`src/rtl/mips_muldiv_unit.sv`:
```
// Iterative MIPS multiply/divide unit with architectural HI/LO registers.
// Define MULDIV_MADD_EN to enable the MADD/MADDU accumulate operations.
module mips_muldiv_unit #(
  parameter int WIDTH = 32,
  parameter int CNT_W = $clog2(WIDTH) + 1
) (
  input  logic             clk,
  input  logic             reset,
  input  logic             start,
  input  logic [2:0]       op,
  input  logic [WIDTH-1:0] a,
  input  logic [WIDTH-1:0] b,
  input  logic             hi_we,
  input  logic             lo_we,
  input  logic [WIDTH-1:0] wdata,
  output logic             busy,
  output logic             done,
  output logic             div_by_zero,
  output logic [WIDTH-1:0] hi,
  output logic [WIDTH-1:0] lo
);

  typedef enum logic [1:0] {
    IDLE,
    RUN,
    FIN
  } state_t;

  state_t state_q, state_d;

  logic [CNT_W-1:0]   cnt_q;
  logic [WIDTH-1:0]   hi_q, lo_q;
  logic               dbz_q;
  logic [WIDTH-1:0]   acc_q;
  logic [WIDTH-1:0]   q_q;
  logic [WIDTH-1:0]   operand_q;
  logic [WIDTH-1:0]   a_q;
  logic               is_div_q;
  logic               neg_q;
  logic               rem_neg_q;
  logic               b_zero_q;
`ifdef MULDIV_MADD_EN
  logic               madd_q;
`endif

  logic               op_valid;
  logic               accept;
  logic               signed_op;
  logic               a_neg, b_neg;
  logic [WIDTH-1:0]   a_mag, b_mag;

`ifdef MULDIV_MADD_EN
  assign op_valid = (op <= 3'd5);
`else
  assign op_valid = ~op[2];
`endif

  assign accept    = (state_q == IDLE) && start && op_valid;
  assign signed_op = ~op[0];
  assign a_neg     = signed_op & a[WIDTH-1];
  assign b_neg     = signed_op & b[WIDTH-1];
  assign a_mag     = a_neg ? -a : a;
  assign b_mag     = b_neg ? -b : b;

  // One radix-2 step: shift-add for multiply, restoring subtract for divide.
  logic [WIDTH:0]     mul_sum;
  logic [WIDTH:0]     shifted;
  logic [WIDTH-1:0]   trial;
  logic               fits;

  assign mul_sum = {1'b0, acc_q} + (q_q[0] ? {1'b0, operand_q} : '0);
  assign shifted = {acc_q, q_q[WIDTH-1]};
  assign fits    = (shifted >= {1'b0, operand_q});
  assign trial   = shifted[WIDTH-1:0] - operand_q;

  logic [2*WIDTH-1:0] prod_mag;
  logic [2*WIDTH-1:0] prod_res;
  logic [WIDTH-1:0]   quot;
  logic [WIDTH-1:0]   rem;
  logic [2*WIDTH-1:0] mul_result;
  logic [2*WIDTH-1:0] result;

  assign prod_mag = {acc_q, q_q};
  assign prod_res = neg_q ? -prod_mag : prod_mag;
  assign quot     = neg_q ? -q_q : q_q;
  assign rem      = rem_neg_q ? -acc_q : acc_q;

`ifdef MULDIV_MADD_EN
  assign mul_result = madd_q ? ({hi_q, lo_q} + prod_res) : prod_res;
`else
  assign mul_result = prod_res;
`endif

  // Divide by zero reports the raw dividend in HI and all ones in LO.
  always_comb begin
    result = mul_result;
    if (is_div_q) begin
      if (b_zero_q) result = {a_q, {WIDTH{1'b1}}};
      else          result = {rem, quot};
    end
  end

  always_comb begin
    state_d = state_q;
    case (state_q)
      IDLE:    if (accept) state_d = RUN;
      RUN:     if (cnt_q == '0) state_d = FIN;
      FIN:     state_d = IDLE;
      default: state_d = IDLE;
    endcase
  end

  always_ff @(posedge clk) begin
    if (!reset) begin
      state_q   <= IDLE;
      cnt_q     <= '0;
      hi_q      <= '0;
      lo_q      <= '0;
      dbz_q     <= 1'b0;
      acc_q     <= '0;
      q_q       <= '0;
      operand_q <= '0;
      a_q       <= '0;
      is_div_q  <= 1'b0;
      neg_q     <= 1'b0;
      rem_neg_q <= 1'b0;
      b_zero_q  <= 1'b0;
`ifdef MULDIV_MADD_EN
      madd_q    <= 1'b0;
`endif
    end else begin
      state_q <= state_d;
      case (state_q)
        IDLE: begin
          if (accept) begin
            cnt_q     <= CNT_W'(WIDTH);
            dbz_q     <= 1'b0;
            acc_q     <= '0;
            q_q       <= op[1] ? a_mag : b_mag;
            operand_q <= op[1] ? b_mag : a_mag;
            a_q       <= a;
            is_div_q  <= op[1];
            neg_q     <= a_neg ^ b_neg;
            rem_neg_q <= a_neg;
            b_zero_q  <= (b == '0);
`ifdef MULDIV_MADD_EN
            madd_q    <= op[2];
`endif
          end else begin
            if (hi_we) hi_q <= wdata;
            if (lo_we) lo_q <= wdata;
          end
        end
        RUN: begin
          if (cnt_q != '0) begin
            cnt_q <= cnt_q - CNT_W'(1);
            if (is_div_q) begin
              acc_q <= fits ? trial : shifted[WIDTH-1:0];
              q_q   <= {q_q[WIDTH-2:0], fits};
            end else begin
              acc_q <= mul_sum[WIDTH:1];
              q_q   <= {mul_sum[0], q_q[WIDTH-1:1]};
            end
          end else begin
            hi_q  <= result[2*WIDTH-1:WIDTH];
            lo_q  <= result[WIDTH-1:0];
            dbz_q <= is_div_q & b_zero_q;
          end
        end
        default: ;
      endcase
    end
  end

  assign busy        = (state_q != IDLE);
  assign done        = (state_q == FIN);
  assign div_by_zero = dbz_q;
  assign hi          = hi_q;
  assign lo          = lo_q;

endmodule

```
`config.mk`:
```
export PLATFORM = asap7
export DESIGN_NAME = mips_muldiv_unit
export DESIGN_NICKNAME = d
export VERILOG_FILES = /design/src/rtl/mips_muldiv_unit.sv
export SDC_FILE = /design/constraint.sdc
export NUM_CORES = 1
export LEC_CHECK = 0
export BUFFER_PORTS_ARGS = -buffer_cell BUFx2_ASAP7_75t_R
export CORE_MARGIN = 1
export CORE_UTILIZATION = 45
export CORNER = BC
export CTS_CLUSTER_SIZE = 30
export DETAILED_ROUTE_END_ITERATION = 10
export PLACE_DENSITY_LB_ADDON = 0.2
export SLEW_MARGIN = 25
export SYNTH_ARGS = -nofsm -noshare
export SYNTH_HDL_FRONTEND = slang
export SYNTH_SLANG_ARGS = --single-unit
```
`constraint.sdc`:
```
# times in ps, capacitances in fF
create_clock -name clk -period 920 [get_ports clk]
set_input_delay 46 -clock clk [delete_from_list [all_inputs] [get_ports clk]]
set_output_delay 46 -clock clk [all_outputs]
set_load 2 [all_outputs]
```
; Word level (Yosys, flattened, before mapping)
; Cells that the tools add are included.
[totals]
ff_bits = 205
latch_bits = 0
ramBits = 0
rom_bits = 0
inputBits = 104
output_inout_bits = 67
wordCells = 87
mem_count = 0
[classes]
addsub = 8
mul = 0
div_mod_pow = 0
n_lt_le_gt_ge = 1
n_eq_ne = 9
shift = 0
muxes = 36
n_bitwise = 6
reduce_logical = 14
[op_table]
columns = cell, n
row1 = $mux 32, 20
row2 = $pmux 32 s2, 4
row3 = $mux 64, 3
row4 = $neg 32->32, 4
row5 = $neg 64->64, 1
row6 = $add 32x32->33, 1
row7 = $ge 33x32->1, 1
row8 = $logic_not 32->1, 1
row9 = $sub 32x32->32, 1
row10 = $ne 2x2->1 const B, 7
row11 = $mux 6, 2
row12 = $pmux 6 s2, 1
row13 = $reduce_and 4->1, 2
row14 = $logic_not 6->1, 1
row15 = $reduce_and 3->1, 2
row16 = $reduce_bool 6->1, 1
row17 = $sub 6x1->6 const B, 1
row18 = $mux 2, 2
row19 = $pmux 2 s2, 1
row20 = $reduce_and 2->1, 2
row21 = $reduce_bool 2->1, 2
row22 = $and 1x1->1, 3
row23 = $eq 2x1->1 const B, 1
row24 = $eq 2x2->1 const B, 1
row25 = other kinds (6), 9

; Logic depth before layout (Yosys ltp)
; Gate-level depths: netlist of the first run.
[depth]
ltp_word = 6
depth_mapped = 17

; Worst setup path before layout of the first run
; No wires, ideal clock.
[synth_timing]
path_kind = reg2reg
startpoint = register q_q[0]
endpoint = register acc_q[27]
setup_ps = 15.1
t_arrival_ps = 441.6
t_required_ps = 904.9
path_slack_ps = 463.3
path_stages_with_launch = 18
n_path_buf = 6
synth_period_minus_slack_ps = 456.7
cell_sequence = DFFHQNx1 -> BUFx2 -> BUFx2 -> BUFx2 -> BUFx2 -> BUFx2 -> BUFx2 -> OR2x2 -> FAx1 -> AO21x1 -> AOI22x1 -> AOI211x1 -> OA211x2 -> OR3x1 -> OR2x2 -> AO221x1 -> XOR2x2 -> AO21x1
[synth_between]
elab_chain_len = 5
[synth_lines]
columns = element, line_no
row1 = "start, declared", 35  ; logic [WIDTH-1:0] q_q;
row2 = "start signal, assigned", 139  ; q_q <= op[1] ? a_mag : b_mag;
row3 = "start signal, assigned", 159  ; q_q <= {q_q[WIDTH-2:0], fits};
row4 = "start signal, assigned", 162  ; q_q <= {mul_sum[0], q_q[WIDTH-1:1]};
row5 = $mux 32, 71  ; assign mul_sum = {1'b0, acc_q} + (q_q[0] ? {1'b0, operand_q} : '0);
row6 = $add 32x32->33, 71
row7 = $mux 32, 157  ; if (is_div_q) begin
row8 = $mux 32, 155  ; if (cnt_q != '0) begin
row9 = $pmux 32 s2, 133  ; case (state_q)
row10 = "end signal, assigned", 158  ; acc_q <= fits ? trial : shifted[WIDTH-1:0];
row11 = "end signal, assigned", 161  ; acc_q <= mul_sum[WIDTH:1];
row12 = "end, declared", 34  ; logic [WIDTH-1:0] acc_q;
; No other way between the ends. The select of a mux whose other input is x is not followed.
; A chain may end at the register's enable or synchronous reset.

; Worst setup path after layout of the first run
[layout_timing]
startpoint = register state_q[1]
endpoint = register lo_q[28], in the netlist lo[28]
[layout_between]
elab_chain_len = 5
word_cells_on_any_way = 10
[layout_lines]
columns = element, line_no
row1 = "start, declared", 29  ; state_t state_q, state_d;
row2 = "start signal, assigned", 132  ; state_q <= state_d;
row3 = $logic_not 2->1, "58, 133"
row4 = $logic_and 1x1->1 (2 in series), 58  ; assign accept = (state_q == IDLE) && start && op_valid;
row5 = $ne 2x2->1 (no source line), -
row6 = $reduce_and 4->1 (no source line), -
row7 = "end signal, assigned", 151  ; if (lo_we) lo_q <= wdata;
row8 = "end signal, assigned", 166  ; lo_q <= result[WIDTH-1:0];
row9 = "end, declared", 32  ; logic [WIDTH-1:0] hi_q, lo_q;
; Several ways; a longest one is shown, not always the timed one.

==> out/qor.tcl, run 1 <==
set qor(outcome) {completed}
set qor(final.period_utilization_pct) 52.8
set qor(cp_slowest_stage_delay_ps) 99
set qor(grt_use_m2_pct) 34.5
set qor(final_max_slew_viol_count) 0
set qor(grt.total_usage_pct) 14.1
set qor(asyncSetResetFlopFracSynth_pct) 0
set qor(endpoint_type_of_the_worst_setup_path) {flop}
set qor(use_m3_pct) 28.1
set qor(syn_to_final_growth_pct) 3.70
set qor(std_cell_rows) 97
set qor(port_buffers) 170
set qor(post-layout-total-power_uw) 1220
set qor(worst-path-max-fanout) 42
set qor(final.setup.tns_ps) 0
set qor(p_leak_uw) 0.235
set qor(synth.distinct_cells) 45
set qor(timing.setup.critical_path_class) {flop to flop}
set qor(dieHeight_um) 28.3
set qor(netlist_top_cells_area) {DFFHQNx1_ASAP7_75t_R (19%), XNOR2x2_ASAP7_75t_R (12%), OA211x2_ASAP7_75t_R (9.4%)}
set qor(postCtsHoldBufs) 0
set qor(clk_transition_reported_paths_ps) 14
set qor(num-fill-cells) 3574
set qor(grt_setup_unrepaired) {no}
set qor(crit_slowest_cell) {NAND2x1_ASAP7_75t_R}
set qor(syn-num-nets) 2791
set qor(initial_utilization_pct) 45.3
set qor(maximum_number_of_pins_on_one_net_before_global_route_repair) 82
set qor(ratio_of_cells_with_drive_above_1_in_the_final_layout_pct) 44.6
set qor(floorplan.core_area_um2) 689
set qor(comb_power_share_pct) 39.0
set qor(drc) 0
set qor(worstSkewPairLatency_ps) 67
set qor(synth_top_cell_by_area) {DFFHQNx1_ASAP7_75t_R}
set qor(peak_supply_drop_uv) 2130
set qor(worst_ep_arrival_time_ps) 544
set qor(number_of_nets_in_the_finished_design) 2758
set qor(cts_tree) {done}
set qor(yosys_register_bits) 205
set qor(ios) 171
set qor(synth_cells) 2685
set qor(drtIter0Drc) 847
set qor(antenna_left) 0
set qor(final-seq-area_um2) 59.8
set qor(dp_cells) 2872
set qor(fin_cells) 2904
set qor(routedLengthm2_um) 3770
set qor(crit_path_launch_type) {flop}
set qor(detailedPlacementHpwl_um) 7520
set qor(diodes) 0
set qor(power.switching_fraction_pct) 35.0
set qor(dr.pass1.iters) 5
set qor(first_global_vias) 21800
set qor(mappedNetlistArea_um2) 312
set qor(cts_max_level) 1
set qor(dieWidth_um) 28.3
set qor(critical_path.cell_chain) {NAND2x1 -> OR3x2 -> AND2x2 -> OA211x2 -> NAND2x1 -> AO21x1 -> AO21x1 -> OA211x2}
set qor(ys_dominant_reg_cell) {DFFHQNx1_ASAP7_75t_R}
set qor(relSlewSlack_pct) 24.6
set qor(wl_m3_um) 4710
set qor(post-synth-top-area-fraction_pct) 19.2
set qor(power-per-cell-area_nw_per_um2) 3760
set qor(setup_viol) 0
set qor(synth-seq-area-share_pct) 19.2
set qor(globalRoutem4Util_pct) 4.40
set qor(fin_skew_ps) 6.84
set qor(clock_sink_count) 205
set qor(post_synth.cell_area_avg_um2) 0.116
set qor(kind_of_path_behind_the_tightest_hold_check) {input pin to flop}
set qor(yosys_warns) 1
set qor(wl_per_cell_um) 3.42
set qor(vias_per_cell) 9.21
set qor(critical_path.n_buffers_inverters) 0
set qor(worst-slew-pin-transition_ps) 241
set qor(die_footprint_um2) 803
set qor(global_route.overflow_total) 0
set qor(gp_routability_congestion) 0.635
set qor(root_buffer) {BUFx8_ASAP7_75t_R}
set qor(cts_setup_buffers) 0
set qor(crit_family) {simple AND/OR/NAND/NOR gates}
set qor(pwr-share-seq_pct) 34.2
set qor(power.net_switching_uw) 426
set qor(cts_made_buffers) 15
set qor(timing.critical_path.required_ps) 978
set qor(totalWireLength_um) 9930
set qor(power.internal_uw) 792
set qor(grt_most_used_layer) {M2}
set qor(max_cap_violation_count) 0
set qor(grt_first_pass_wirelength_um) 13900
set qor(finalHoldViolCount) 0
set qor(clockBufferDepth) 3
set qor(m4RoutedLength_um) 1270
set qor(max_clock_freq_mhz) 2060
set qor(route.vias.total) 26800
set qor(multi_input_area_um2) 227
set qor(post-route-min-period_ps) 486
set qor(share_clk_of_total_power_pct) 26.8
set qor(cts_repair_resize_count) 0
==> layout by cell type (no fill, tap or decap), drive strengths merged, types with 67 or more instances in the layout <==
| cell type | netlist | layout |
|---|---|---|
| NOR2 | 99 | 99 |
| OA211 | 251 | 251 |
| OA21 | 148 | 148 |
| AND2 | 163 | 163 |
| AO21 | 256 | 256 |
| DFFHQN | 205 | 205 |
| AND3 | 116 | 116 |
| OR2 | 67 | 67 |
| BUF | 241 | 210 |
| XNOR2 | 233 | 233 |
| NAND2 | 194 | 194 |
| OR3 | 137 | 137 |
| INV | 179 | 184 |
==> cell families (layout without fill, tap and decap cells) <==
group,count (synthesis),after routing,share of synthesized area [%]
flops,205,205,19.2
compound gates,868,868,31.3
fa+ha+maj,25,25,1.10
buf+inv,420,396,8.23
simple gates,894,894,26.1
xor+xnor,273,273,14.0
==> path summary, 6_finish.rpt <==
kind,from,endpoint,slack (ps),cells after the start
max,state_q[1]$_SDFFE_PN0P_,lo[28]$_SDFFE_PN0P_,434,8
min,a[23],a_q[23]$_SDFFE_PN0P_,4,2
max reg2reg,state_q[1]$_SDFFE_PN0P_,lo[28]$_SDFFE_PN0P_,434,8
min reg2reg,div_by_zero$_SDFFE_PN0P_,div_by_zero$_SDFFE_PN0P_,42,1
==> routing by layer <==
layer	vias up	share of wire, %
M5	8	1.8
M2	15000	38
M3	2115	47
M7	-	0.010
M1	9448	-
M4	174	13
M6	2	0.050
==> worst reg2reg max path, delay by kind of cell, from the launching register on <==
family           cells  stage delay, ps
flip-flops           1              64
AND/OR/NAND/NOR      4             259
AO/OA/AOI/OAI        4             156
==> final cells by class <==
class / count / area share [%]
clock inverter: 7 / 0.342
sequential: 205 / 18.5
multi-input combinational: 2060 / 70.0
timing repair buffer: 191 / 4.79
inverter: 179 / 2.43
tap: 243 / 2.19
clock buffer: 19 / 1.72
==> power by group through the flow <==
stage / Combinational [uW] / Clock, uW / Sequential, uW
after global routing: 486 / 336 / 418
after global placement: 459 / 0 / 429
after CTS: 463 / 326 / 418
after floorplan: 403 / 0 / 406
final: 474 / 327 / 417
after detailed placement: 462 / 0 / 428
==> cells in the mapped netlist (2+ instances only) <==
| cell type | n |
|---|---|
| NOR2x1_ASAP7_75t_R | 99 |
| OR3x1_ASAP7_75t_R | 133 |
| AND4x1_ASAP7_75t_R | 49 |
| OA211x2_ASAP7_75t_R | 251 |
| AOI221x1_ASAP7_75t_R | 4 |
| AND2x2_ASAP7_75t_R | 163 |
| AO221x1_ASAP7_75t_R | 22 |
| AO211x2_ASAP7_75t_R | 9 |
| OA22x2_ASAP7_75t_R | 4 |
| OR2x2_ASAP7_75t_R | 66 |
| OAI22x1_ASAP7_75t_R | 10 |
| BUFx3_ASAP7_75t_R | 6 |
| XOR2x2_ASAP7_75t_R | 40 |
| OR3x2_ASAP7_75t_R | 3 |
| OA31x2_ASAP7_75t_R | 8 |
| AND5x1_ASAP7_75t_R | 19 |
| DFFHQNx1_ASAP7_75t_R | 205 |
| AO22x1_ASAP7_75t_R | 14 |
| NOR3x1_ASAP7_75t_R | 10 |
| NAND2x1_ASAP7_75t_R | 194 |
| AO32x1_ASAP7_75t_R | 34 |
| AO31x2_ASAP7_75t_R | 4 |
| OAI21x1_ASAP7_75t_R | 44 |
| NAND3x1_ASAP7_75t_R | 7 |
| AO33x2_ASAP7_75t_R | 2 |
| OR4x1_ASAP7_75t_R | 17 |
| MAJx2_ASAP7_75t_R | 23 |
| AOI21x1_ASAP7_75t_R | 17 |
| INVx1_ASAP7_75t_R | 179 |
| AOI211x1_ASAP7_75t_R | 30 |
| AO21x1_ASAP7_75t_R | 256 |
| AND3x1_ASAP7_75t_R | 116 |
| OA33x2_ASAP7_75t_R | 2 |
| AOI22x1_ASAP7_75t_R | 5 |
| BUFx2_ASAP7_75t_R | 232 |
| AO222x2_ASAP7_75t_R | 4 |
| FAx1_ASAP7_75t_R | 2 |
| XNOR2x2_ASAP7_75t_R | 233 |
| OA21x2_ASAP7_75t_R | 148 |
| OR5x1_ASAP7_75t_R | 15 |
| BUFx6f_ASAP7_75t_R | 2 |
==> registers in the layout, indices dropped and copies added, names as in the netlist <==
register,count
cnt_q,6
hi,32
q_q,32
b_zero_q,1
div_by_zero,1
state_q,2
a_q,32
neg_q,1
lo,32
acc_q,32
operand_q,32
is_div_q,1
rem_neg_q,1
==> metrics by stage <==
step | util, % | hold WS (ps) | area [um^2] | setup slack [ps]
2_1_floorplan | - | 39.0 | 312 | 463
3_3_place_gp | 45.7 | 42.1 | 315 | 389
3_5_place_dp | 45.8 | 42.4 | 316 | 432
4_1_cts | 46.8 | 2.12 | 322 | 439
5_1_grt | 47.0 | 2.59 | 324 | 419
6_report | 47.0 | 4.25 | 324 | 434
(Power assumes the default switching activity.)
==> run 2: changes to the inputs <==
Clock period 920 ps to 410 ps, I/O delays scaled along.
==> out/qor.tcl, run 2 (synthesized netlist as in run 1, its figures left out) <==
set qor(power.switching_fraction_pct) 33.9 ;# was 35.0%
set qor(root_buffer) {BUFx8_ASAP7_75t_R} ;# unchanged
set qor(ratio_of_cells_with_drive_above_1_in_the_final_layout_pct) 48.0 ;# was 44.6%
set qor(maximum_number_of_pins_on_one_net_before_global_route_repair) 103 ;# was 82
set qor(cts_max_level) 1 ;# unchanged
set qor(post-layout-total-power_uw) 2780 ;# was 1220 uW
set qor(crit_path_launch_type) {flop} ;# unchanged
set qor(drc) 0 ;# unchanged
set qor(first_global_vias) 23100 ;# was 21,800
set qor(detailedPlacementHpwl_um) 7610 ;# was 7520 um
set qor(route.vias.total) 27300 ;# was 26,800
set qor(cts_setup_buffers) 0 ;# unchanged
set qor(wl_per_cell_um) 3.21 ;# was 3.42 um
set qor(kind_of_path_behind_the_tightest_hold_check) {input pin to flop} ;# unchanged
set qor(fin_util_pct) 48.9 ;# was 47.0%
set qor(cts_tree) {done} ;# unchanged
set qor(dieHeight_um) 28.3 ;# unchanged
set qor(power.net_switching_uw) 942 ;# was 426 uW
set qor(power.internal_uw) 1830 ;# was 792 uW
set qor(totalWireLength_um) 9890 ;# was 9930 um
set qor(final.setup.tns_ps) 0 ;# unchanged
set qor(peak_supply_drop_uv) 5790 ;# was 2130 uV
set qor(clock_sink_count) 205 ;# unchanged
set qor(pre_cts_slack_ps) 40.7 ;# was 432 ps
set qor(drtIter0Drc) 762 ;# was 847
set qor(gp_routability_congestion) 0.654 ;# was 0.635
set qor(pwr-share-seq_pct) 32.7 ;# was 34.2%
set qor(number_of_nets_in_the_finished_design) 2933 ;# was 2,758
set qor(layout_common_cells) {BUFx2_ASAP7_75t_R (272), AO21x1_ASAP7_75t_R (256), OA211x2_ASAP7_75t_R (251), XNOR2x2_ASAP7_75t_R (233), DFFHQNx1_ASAP7_75t_R (202)} ;# was AO21x1_ASAP7_75t_R (256), OA211x2_ASAP7_75t_R (251), XNOR2x2_ASAP7_75t_R (233), DFFHQNx1_ASAP7_75t_R (202), NAND2x1_ASAP7_75t_R (193)
set qor(critical_path.cell_chain) {INVx1 -> AO22x1 -> AO32x1 -> AO21x1 -> AO21x1 -> AO211x2 -> AOI221x1 -> BUFx3 -> OA211x2 -> AO221x1 -> OAI22x1} ;# was NAND2x1 -> OR3x2 -> AND2x2 -> OA211x2 -> NAND2x1 -> AO21x1 -> AO21x1 -> OA211x2
set qor(layout_commonest_cell) {BUFx2_ASAP7_75t_R} ;# was AO21x1_ASAP7_75t_R
set qor(worst_path_most_repeated_cell) {AO21x1_ASAP7_75t_R}
set qor(routedLengthm2_um) 3680 ;# was 3770 um
set qor(dr.pass1.iters) 4 ;# was 5
set qor(antenna_left) 0 ;# unchanged
set qor(timing.setup.critical_path_class) {flop to flop} ;# unchanged
set qor(floorplan.core_area_um2) 689 ;# unchanged
set qor(fin_skew_ps) 6.84 ;# about the same
set qor(worst-slew-pin-transition_ps) 207 ;# was 241 ps
set qor(p_leak_uw) 0.247 ;# was 0.235 uW
set qor(highest_layer) {M6} ;# was M7
set qor(die_footprint_um2) 803 ;# unchanged
set qor(worst_ep_arrival_time_ps) 429 ;# was 544 ps
set qor(worst-path-max-fanout) 19 ;# was 42
set qor(cts_made_buffers) 14 ;# was 15
set qor(whs_ps) 2.09 ;# was 4.25 ps
set qor(outcome) {completed} ;# unchanged
set qor(syn_to_final_growth_pct) 7.99 ;# was 3.70%
set qor(initial_utilization_pct) 45.3 ;# unchanged
set qor(finalHoldViolCount) 0 ;# unchanged
set qor(ios) 171 ;# unchanged
set qor(wl_m3_um) 4750 ;# was 4710 um
set qor(worstSkewPairLatency_ps) 67 ;# about the same
set qor(final_max_slew_viol_count) 0 ;# unchanged
set qor(endpoint_type_of_the_worst_setup_path) {flop} ;# unchanged
set qor(share_clk_of_total_power_pct) 27.1 ;# was 26.8%
set qor(clk_transition_reported_paths_ps) 14 ;# about the same
set qor(relSlewSlack_pct) 35.2 ;# was 24.6%
set qor(setup_viol) 0 ;# unchanged
set qor(cp_slowest_stage_delay_ps) 61 ;# was 99 ps
set qor(std_cell_rows) 97 ;# unchanged
set qor(max_clock_freq_mhz) 2660 ;# was 2060 MHz
set qor(diodes) 0 ;# unchanged
set qor(clockBufferDepth) 3 ;# unchanged
set qor(grt_first_pass_wirelength_um) 14100 ;# was 13,900 um
set qor(max_cap_violation_count) 0 ;# unchanged
set qor(grt.total_usage_pct) 14.2 ;# was 14.1%
set qor(power-per-cell-area_nw_per_um2) 8240 ;# was 3760 nW/um^2
set qor(port_buffers) 170 ;# unchanged
set qor(dieWidth_um) 28.3 ;# unchanged
set qor(crit_slowest_cell) {DFFHQNx1_ASAP7_75t_R} ;# was NAND2x1_ASAP7_75t_R
set qor(grt_setup_unrepaired) {no} ;# unchanged
set qor(timing.critical_path.required_ps) 463 ;# was 978 ps
set qor(final.period_utilization_pct) 91.7 ;# was 52.8%
set qor(post-route-min-period_ps) 376 ;# was 486 ps
set qor(vias_per_cell) 8.88 ;# was 9.21
set qor(layout_setup_ws_ps) 33.9 ;# was 434 ps
set qor(global_route.overflow_total) 0 ;# unchanged
set qor(comb_power_share_pct) 40.2 ;# was 39.0%
set qor(m4RoutedLength_um) 1260 ;# was 1270 um
[run 2: changes by cell type in the layout (fill, tap and decap cells not counted), sizes merged]
cell,before,now
BUF,210,387
INV,184,180
[run 2: critical path, delay by kind of cell, from the launching register on]
family | cells | cell delay, ps
AO/OA/AOI/OAI | 9 | 223
buffers and inverters | 2 | 63
flip-flops | 1 | 61
[run 2: power by group through the flow]
stage	combinational (uW)	sequential, uW	clock, uW
after global placement	1070	930	0
after floorplan	906	911	0
final	1120	907	752
after global routing	1150	909	774
after CTS	1100	907	752
after detailed placement	1070	930	0
[run 2: path summary, 6_finish.rpt]
kind                                               start                        to  slack [ps]  cells past startpoint
worst max register to register     acc_q[3]$_SDFFE_PN0P_     acc_q[6]$_SDFFE_PN0P_          34                     11
worst min register to register  div_by_zero$_SDFFE_PN0P_  div_by_zero$_SDFFE_PN0P_          42                      1
worst min-delay path                               b[30]     b_zero_q$_SDFFE_PN0P_           2                      5
worst max-delay path               acc_q[3]$_SDFFE_PN0P_     acc_q[6]$_SDFFE_PN0P_          34                     11
[run 2: area by class of cell]
cell class	instances	area, um^2
Clock buffer	20	6.15
Multi-Input combinational cell	2060	227
Clock inverter	3	0.714
Tap cell	243	7.09
Inverter	179	7.86
Sequential cell	205	59.8
Fill cell	3579	352
Timing Repair Buffer	367	28.7
[run 2: through the flow]
step | area, um^2 | instances
finish | 337 | 3077
global route | 337 | 3077
CTS | 337 | 3077
detailed placement | 323 | 2951
global placement | 323 | 2951
floorplan | 312 | 2685
[run 2: what timing repair did]
item / CTS / global route
resized for setup: 0 / 0
hold buffers: 103 / 0
hold endpoints to repair: 66 / 0
[run 2: metal layers]
layer | global-route usage (%) | up-vias
M2 | 34.6 | 15200
M1 | - | 9796
M4 | 3.88 | 202
M6 | 0 | 0
M3 | 28.6 | 2143
M5 | 1.80 | 4
M7 | 0 | -
==> run 3: changes to the inputs <==
==> constraint.sdc (replaced) <==
# times in ps, capacitances in fF
create_clock -name clk -period 360 [get_ports clk]
set_input_delay 54 -clock clk [delete_from_list [all_inputs] [get_ports clk]]
set_output_delay 54 -clock clk [all_outputs]
set_load 2 [all_outputs]
==> out/qor.tcl, run 3 (synthesized netlist as in run 1, its figures left out) <==
set qor(kind_of_path_behind_the_tightest_hold_check) {input pin to flop} ;# unchanged
set qor(cts_made_buffers) 14 ;# unchanged
set qor(dr.pass1.iters) 5 ;# was 4
set qor(worst-slew-pin-transition_ps) 244 ;# was 207 ps
set qor(relSlewSlack_pct) 23.9 ;# was 35.2%
set qor(wl_m3_um) 4740 ;# was 4750 um
set qor(power.internal_uw) 2100 ;# was 1830 uW
set qor(layout_commonest_cell) {AO21x1_ASAP7_75t_R} ;# was BUFx2_ASAP7_75t_R
set qor(fin_cells) 3039 ;# was 3,077
set qor(num-fill-cells) 3725 ;# was 3,579
set qor(clk_transition_reported_paths_ps) 17 ;# was 14 ps
set qor(endpoint_type_of_the_worst_setup_path) {flop} ;# unchanged
set qor(vias_per_cell) 8.88 ;# about the same
set qor(floorplan.core_area_um2) 689 ;# unchanged
set qor(cts_repair_resize_count) 0 ;# unchanged
set qor(cts_setup_buffers) 0 ;# unchanged
set qor(grt_first_pass_wirelength_um) 14000 ;# was 14,100 um
set qor(post-route-min-period_ps) 348 ;# was 376 ps
set qor(max_cap_violation_count) 0 ;# unchanged
set qor(finalHoldViolCount) 0 ;# unchanged
set qor(max_clock_freq_mhz) 2880 ;# was 2660 MHz
set qor(drc) 0 ;# unchanged
set qor(root_buffer) {BUFx8_ASAP7_75t_R} ;# unchanged
set qor(gp_routability_congestion) 0.643 ;# was 0.654
set qor(totalWireLength_um) 9900 ;# was 9890 um
set qor(share_clk_of_total_power_pct) 27.4 ;# was 27.1%
set qor(layout_common_cells) {AO21x1_ASAP7_75t_R (256), OA211x2_ASAP7_75t_R (251), XNOR2x2_ASAP7_75t_R (233), DFFHQNx1_ASAP7_75t_R (202), NAND2x1_ASAP7_75t_R (193)} ;# was BUFx2_ASAP7_75t_R (272), AO21x1_ASAP7_75t_R (256), OA211x2_ASAP7_75t_R (251), XNOR2x2_ASAP7_75t_R (233), DFFHQNx1_ASAP7_75t_R (202)
set qor(cts_max_level) 1 ;# unchanged
set qor(crit_path_launch_type) {flop} ;# unchanged
set qor(maximum_number_of_pins_on_one_net_before_global_route_repair) 103 ;# unchanged
set qor(syn_to_final_growth_pct) 7.65 ;# was 7.99%
set qor(worstSkewPairLatency_ps) 68 ;# was 67 ps
set qor(routedLengthm2_um) 3740 ;# was 3680 um
set qor(ios) 171 ;# unchanged
set qor(antenna_left) 0 ;# unchanged
set qor(setup_viol) 0 ;# unchanged
set qor(ratio_of_cells_with_drive_above_1_in_the_final_layout_pct) 47.2 ;# was 48.0%
set qor(dp_cells) 3015 ;# was 2,951
set qor(timing.critical_path.required_ps) 414 ;# was 463 ps
set qor(pwr-share-seq_pct) 32.2 ;# was 32.7%
set qor(worst-path-max-fanout) 23 ;# was 19
set qor(clock_sink_count) 205 ;# unchanged
set qor(drtIter0Drc) 831 ;# was 762
set qor(grt.total_usage_pct) 14.2 ;# about the same
set qor(wl_per_cell_um) 3.26 ;# was 3.21 um
set qor(outcome) {completed} ;# unchanged
set qor(power.switching_fraction_pct) 34.0 ;# was 33.9%
set qor(std_cell_rows) 97 ;# unchanged
set qor(route.vias.total) 27000 ;# was 27,300
set qor(cts_tree) {done} ;# unchanged
set qor(number_of_nets_in_the_finished_design) 2895 ;# was 2,933
set qor(global_route.overflow_total) 0 ;# unchanged
set qor(clockBufferDepth) 3 ;# unchanged
set qor(p_leak_uw) 0.251 ;# was 0.247 uW
set qor(comb_power_share_pct) 40.4 ;# was 40.2%
set qor(first_global_vias) 22900 ;# was 23,100
set qor(dieWidth_um) 28.3 ;# unchanged
set qor(postCtsHoldBufs) 0 ;# was 103
set qor(detailedPlacementHpwl_um) 7780 ;# was 7610 um
set qor(power-per-cell-area_nw_per_um2) 9470 ;# was 8240 nW/um^2
set qor(final_max_slew_viol_count) 0 ;# unchanged
set qor(highest_layer) {M5} ;# was M6
set qor(initial_utilization_pct) 45.3 ;# unchanged
set qor(dieHeight_um) 28.3 ;# unchanged
set qor(fin_util_pct) 48.8 ;# was 48.9%
set qor(timing.setup.critical_path_class) {flop to flop} ;# unchanged
set qor(port_buffers) 170 ;# unchanged
set qor(final.period_utilization_pct) 96.6 ;# was 91.7%
set qor(m4RoutedLength_um) 1240 ;# was 1260 um
set qor(power.net_switching_uw) 1080 ;# was 942 uW
set qor(die_footprint_um2) 803 ;# unchanged
set qor(diodes) 0 ;# unchanged
set qor(worst_ep_arrival_time_ps) 401 ;# was 429 ps
set qor(fin_skew_ps) 6.80 ;# was 6.84 ps
set qor(peak_supply_drop_uv) 7420 ;# was 5790 uV
set qor(grt_setup_unrepaired) {no} ;# unchanged
## run 3: cell types whose count changed in the layout (fill, tap and decap cells not counted), sizes merged
cell  change
BUF      -38
## run 3: power groups by stage
| stage | registers, uW | clock network, uW | logic (uW) |
|---|---|---|---|
| 6_report | 1020 | 873 | 1280 |
| 5_1_grt | 1030 | 894 | 1320 |
| 4_1_cts | 1030 | 870 | 1260 |
| 3_5_place_dp | 1050 | 0 | 1260 |
| 3_3_place_gp | 1050 | 0 | 1260 |
| 2_1_floorplan | 1040 | 0 | 1040 |
## run 3: final timing paths
path	start	slack, ps	cells after the start	to
setup / recovery	q_q[0]$_SDFFE_PN0P_	12	12	acc_q[29]$_SDFFE_PN0P_
setup reg to reg	q_q[0]$_SDFFE_PN0P_	12	12	acc_q[29]$_SDFFE_PN0P_
hold / removal	a[8]	13	2	a_q[8]$_SDFFE_PN0P_
hold reg to reg	div_by_zero$_SDFFE_PN0P_	43	1	div_by_zero$_SDFFE_PN0P_
## run 3: worst max-delay path: stages, from the launching register on
cell                  delay [ps]
DFFHQNx2_ASAP7_75t_R          54
BUFx6f_ASAP7_75t_R            25
BUFx6f_ASAP7_75t_R            24
NOR2x1_ASAP7_75t_R             9
XNOR2x2_ASAP7_75t_R           27
AO32x1_ASAP7_75t_R            34
AND4x1_ASAP7_75t_R            16
OA211x2_ASAP7_75t_R           27
OR3x1_ASAP7_75t_R             27
AO21x1_ASAP7_75t_R            25
XOR2x2_ASAP7_75t_R            27
AOI221x1_ASAP7_75t_R          15
OAI21x1_ASAP7_75t_R           13
## run 3: routing by layer
| layer | up-vias | global-route usage (%) |
|---|---|---|
| M5 | 0 | 1.83 |
| M1 | 9720 | - |
| M4 | 182 | 3.94 |
| M6 | 0 | 0 |
| M2 | 15000 | 34.5 |
| M3 | 2099 | 28.5 |
| M7 | - | 0 |
## run 3: final cells by class
| class | instances | area (um^2) | share of cell area [%] |
|---|---|---|---|
| clock buffer | 20 | 6.24 | 1.86 |
| clock inverter | 3 | 0.773 | 0.230 |
| inverter | 179 | 7.86 | 2.34 |
| multi-input combinational | 2060 | 227 | 67.5 |
| sequential | 205 | 59.8 | 17.8 |
| tap | 243 | 7.09 | 2.11 |
| timing repair buffer | 329 | 27.4 | 8.16 |
## run 3: through the flow
| step | setup TNS (ps) | setup slack (ps) | total power, uW | hold WS (ps) | cell area (um^2) |
|---|---|---|---|---|---|
| floorplan | -54.4 | -13.1 | 2080 | 39.0 | 313 |
| global route | 0 | 2.19 | 3240 | 9.21 | 336 |
| finish | 0 | 12.2 | 3180 | 12.6 | 336 |
| global placement | -43.9 | -15.3 | 2310 | 42.6 | 329 |
| CTS | 0 | 14.8 | 3160 | 4.72 | 336 |
| detailed placement | -43.3 | -13.6 | 2310 | 43.0 | 329 |
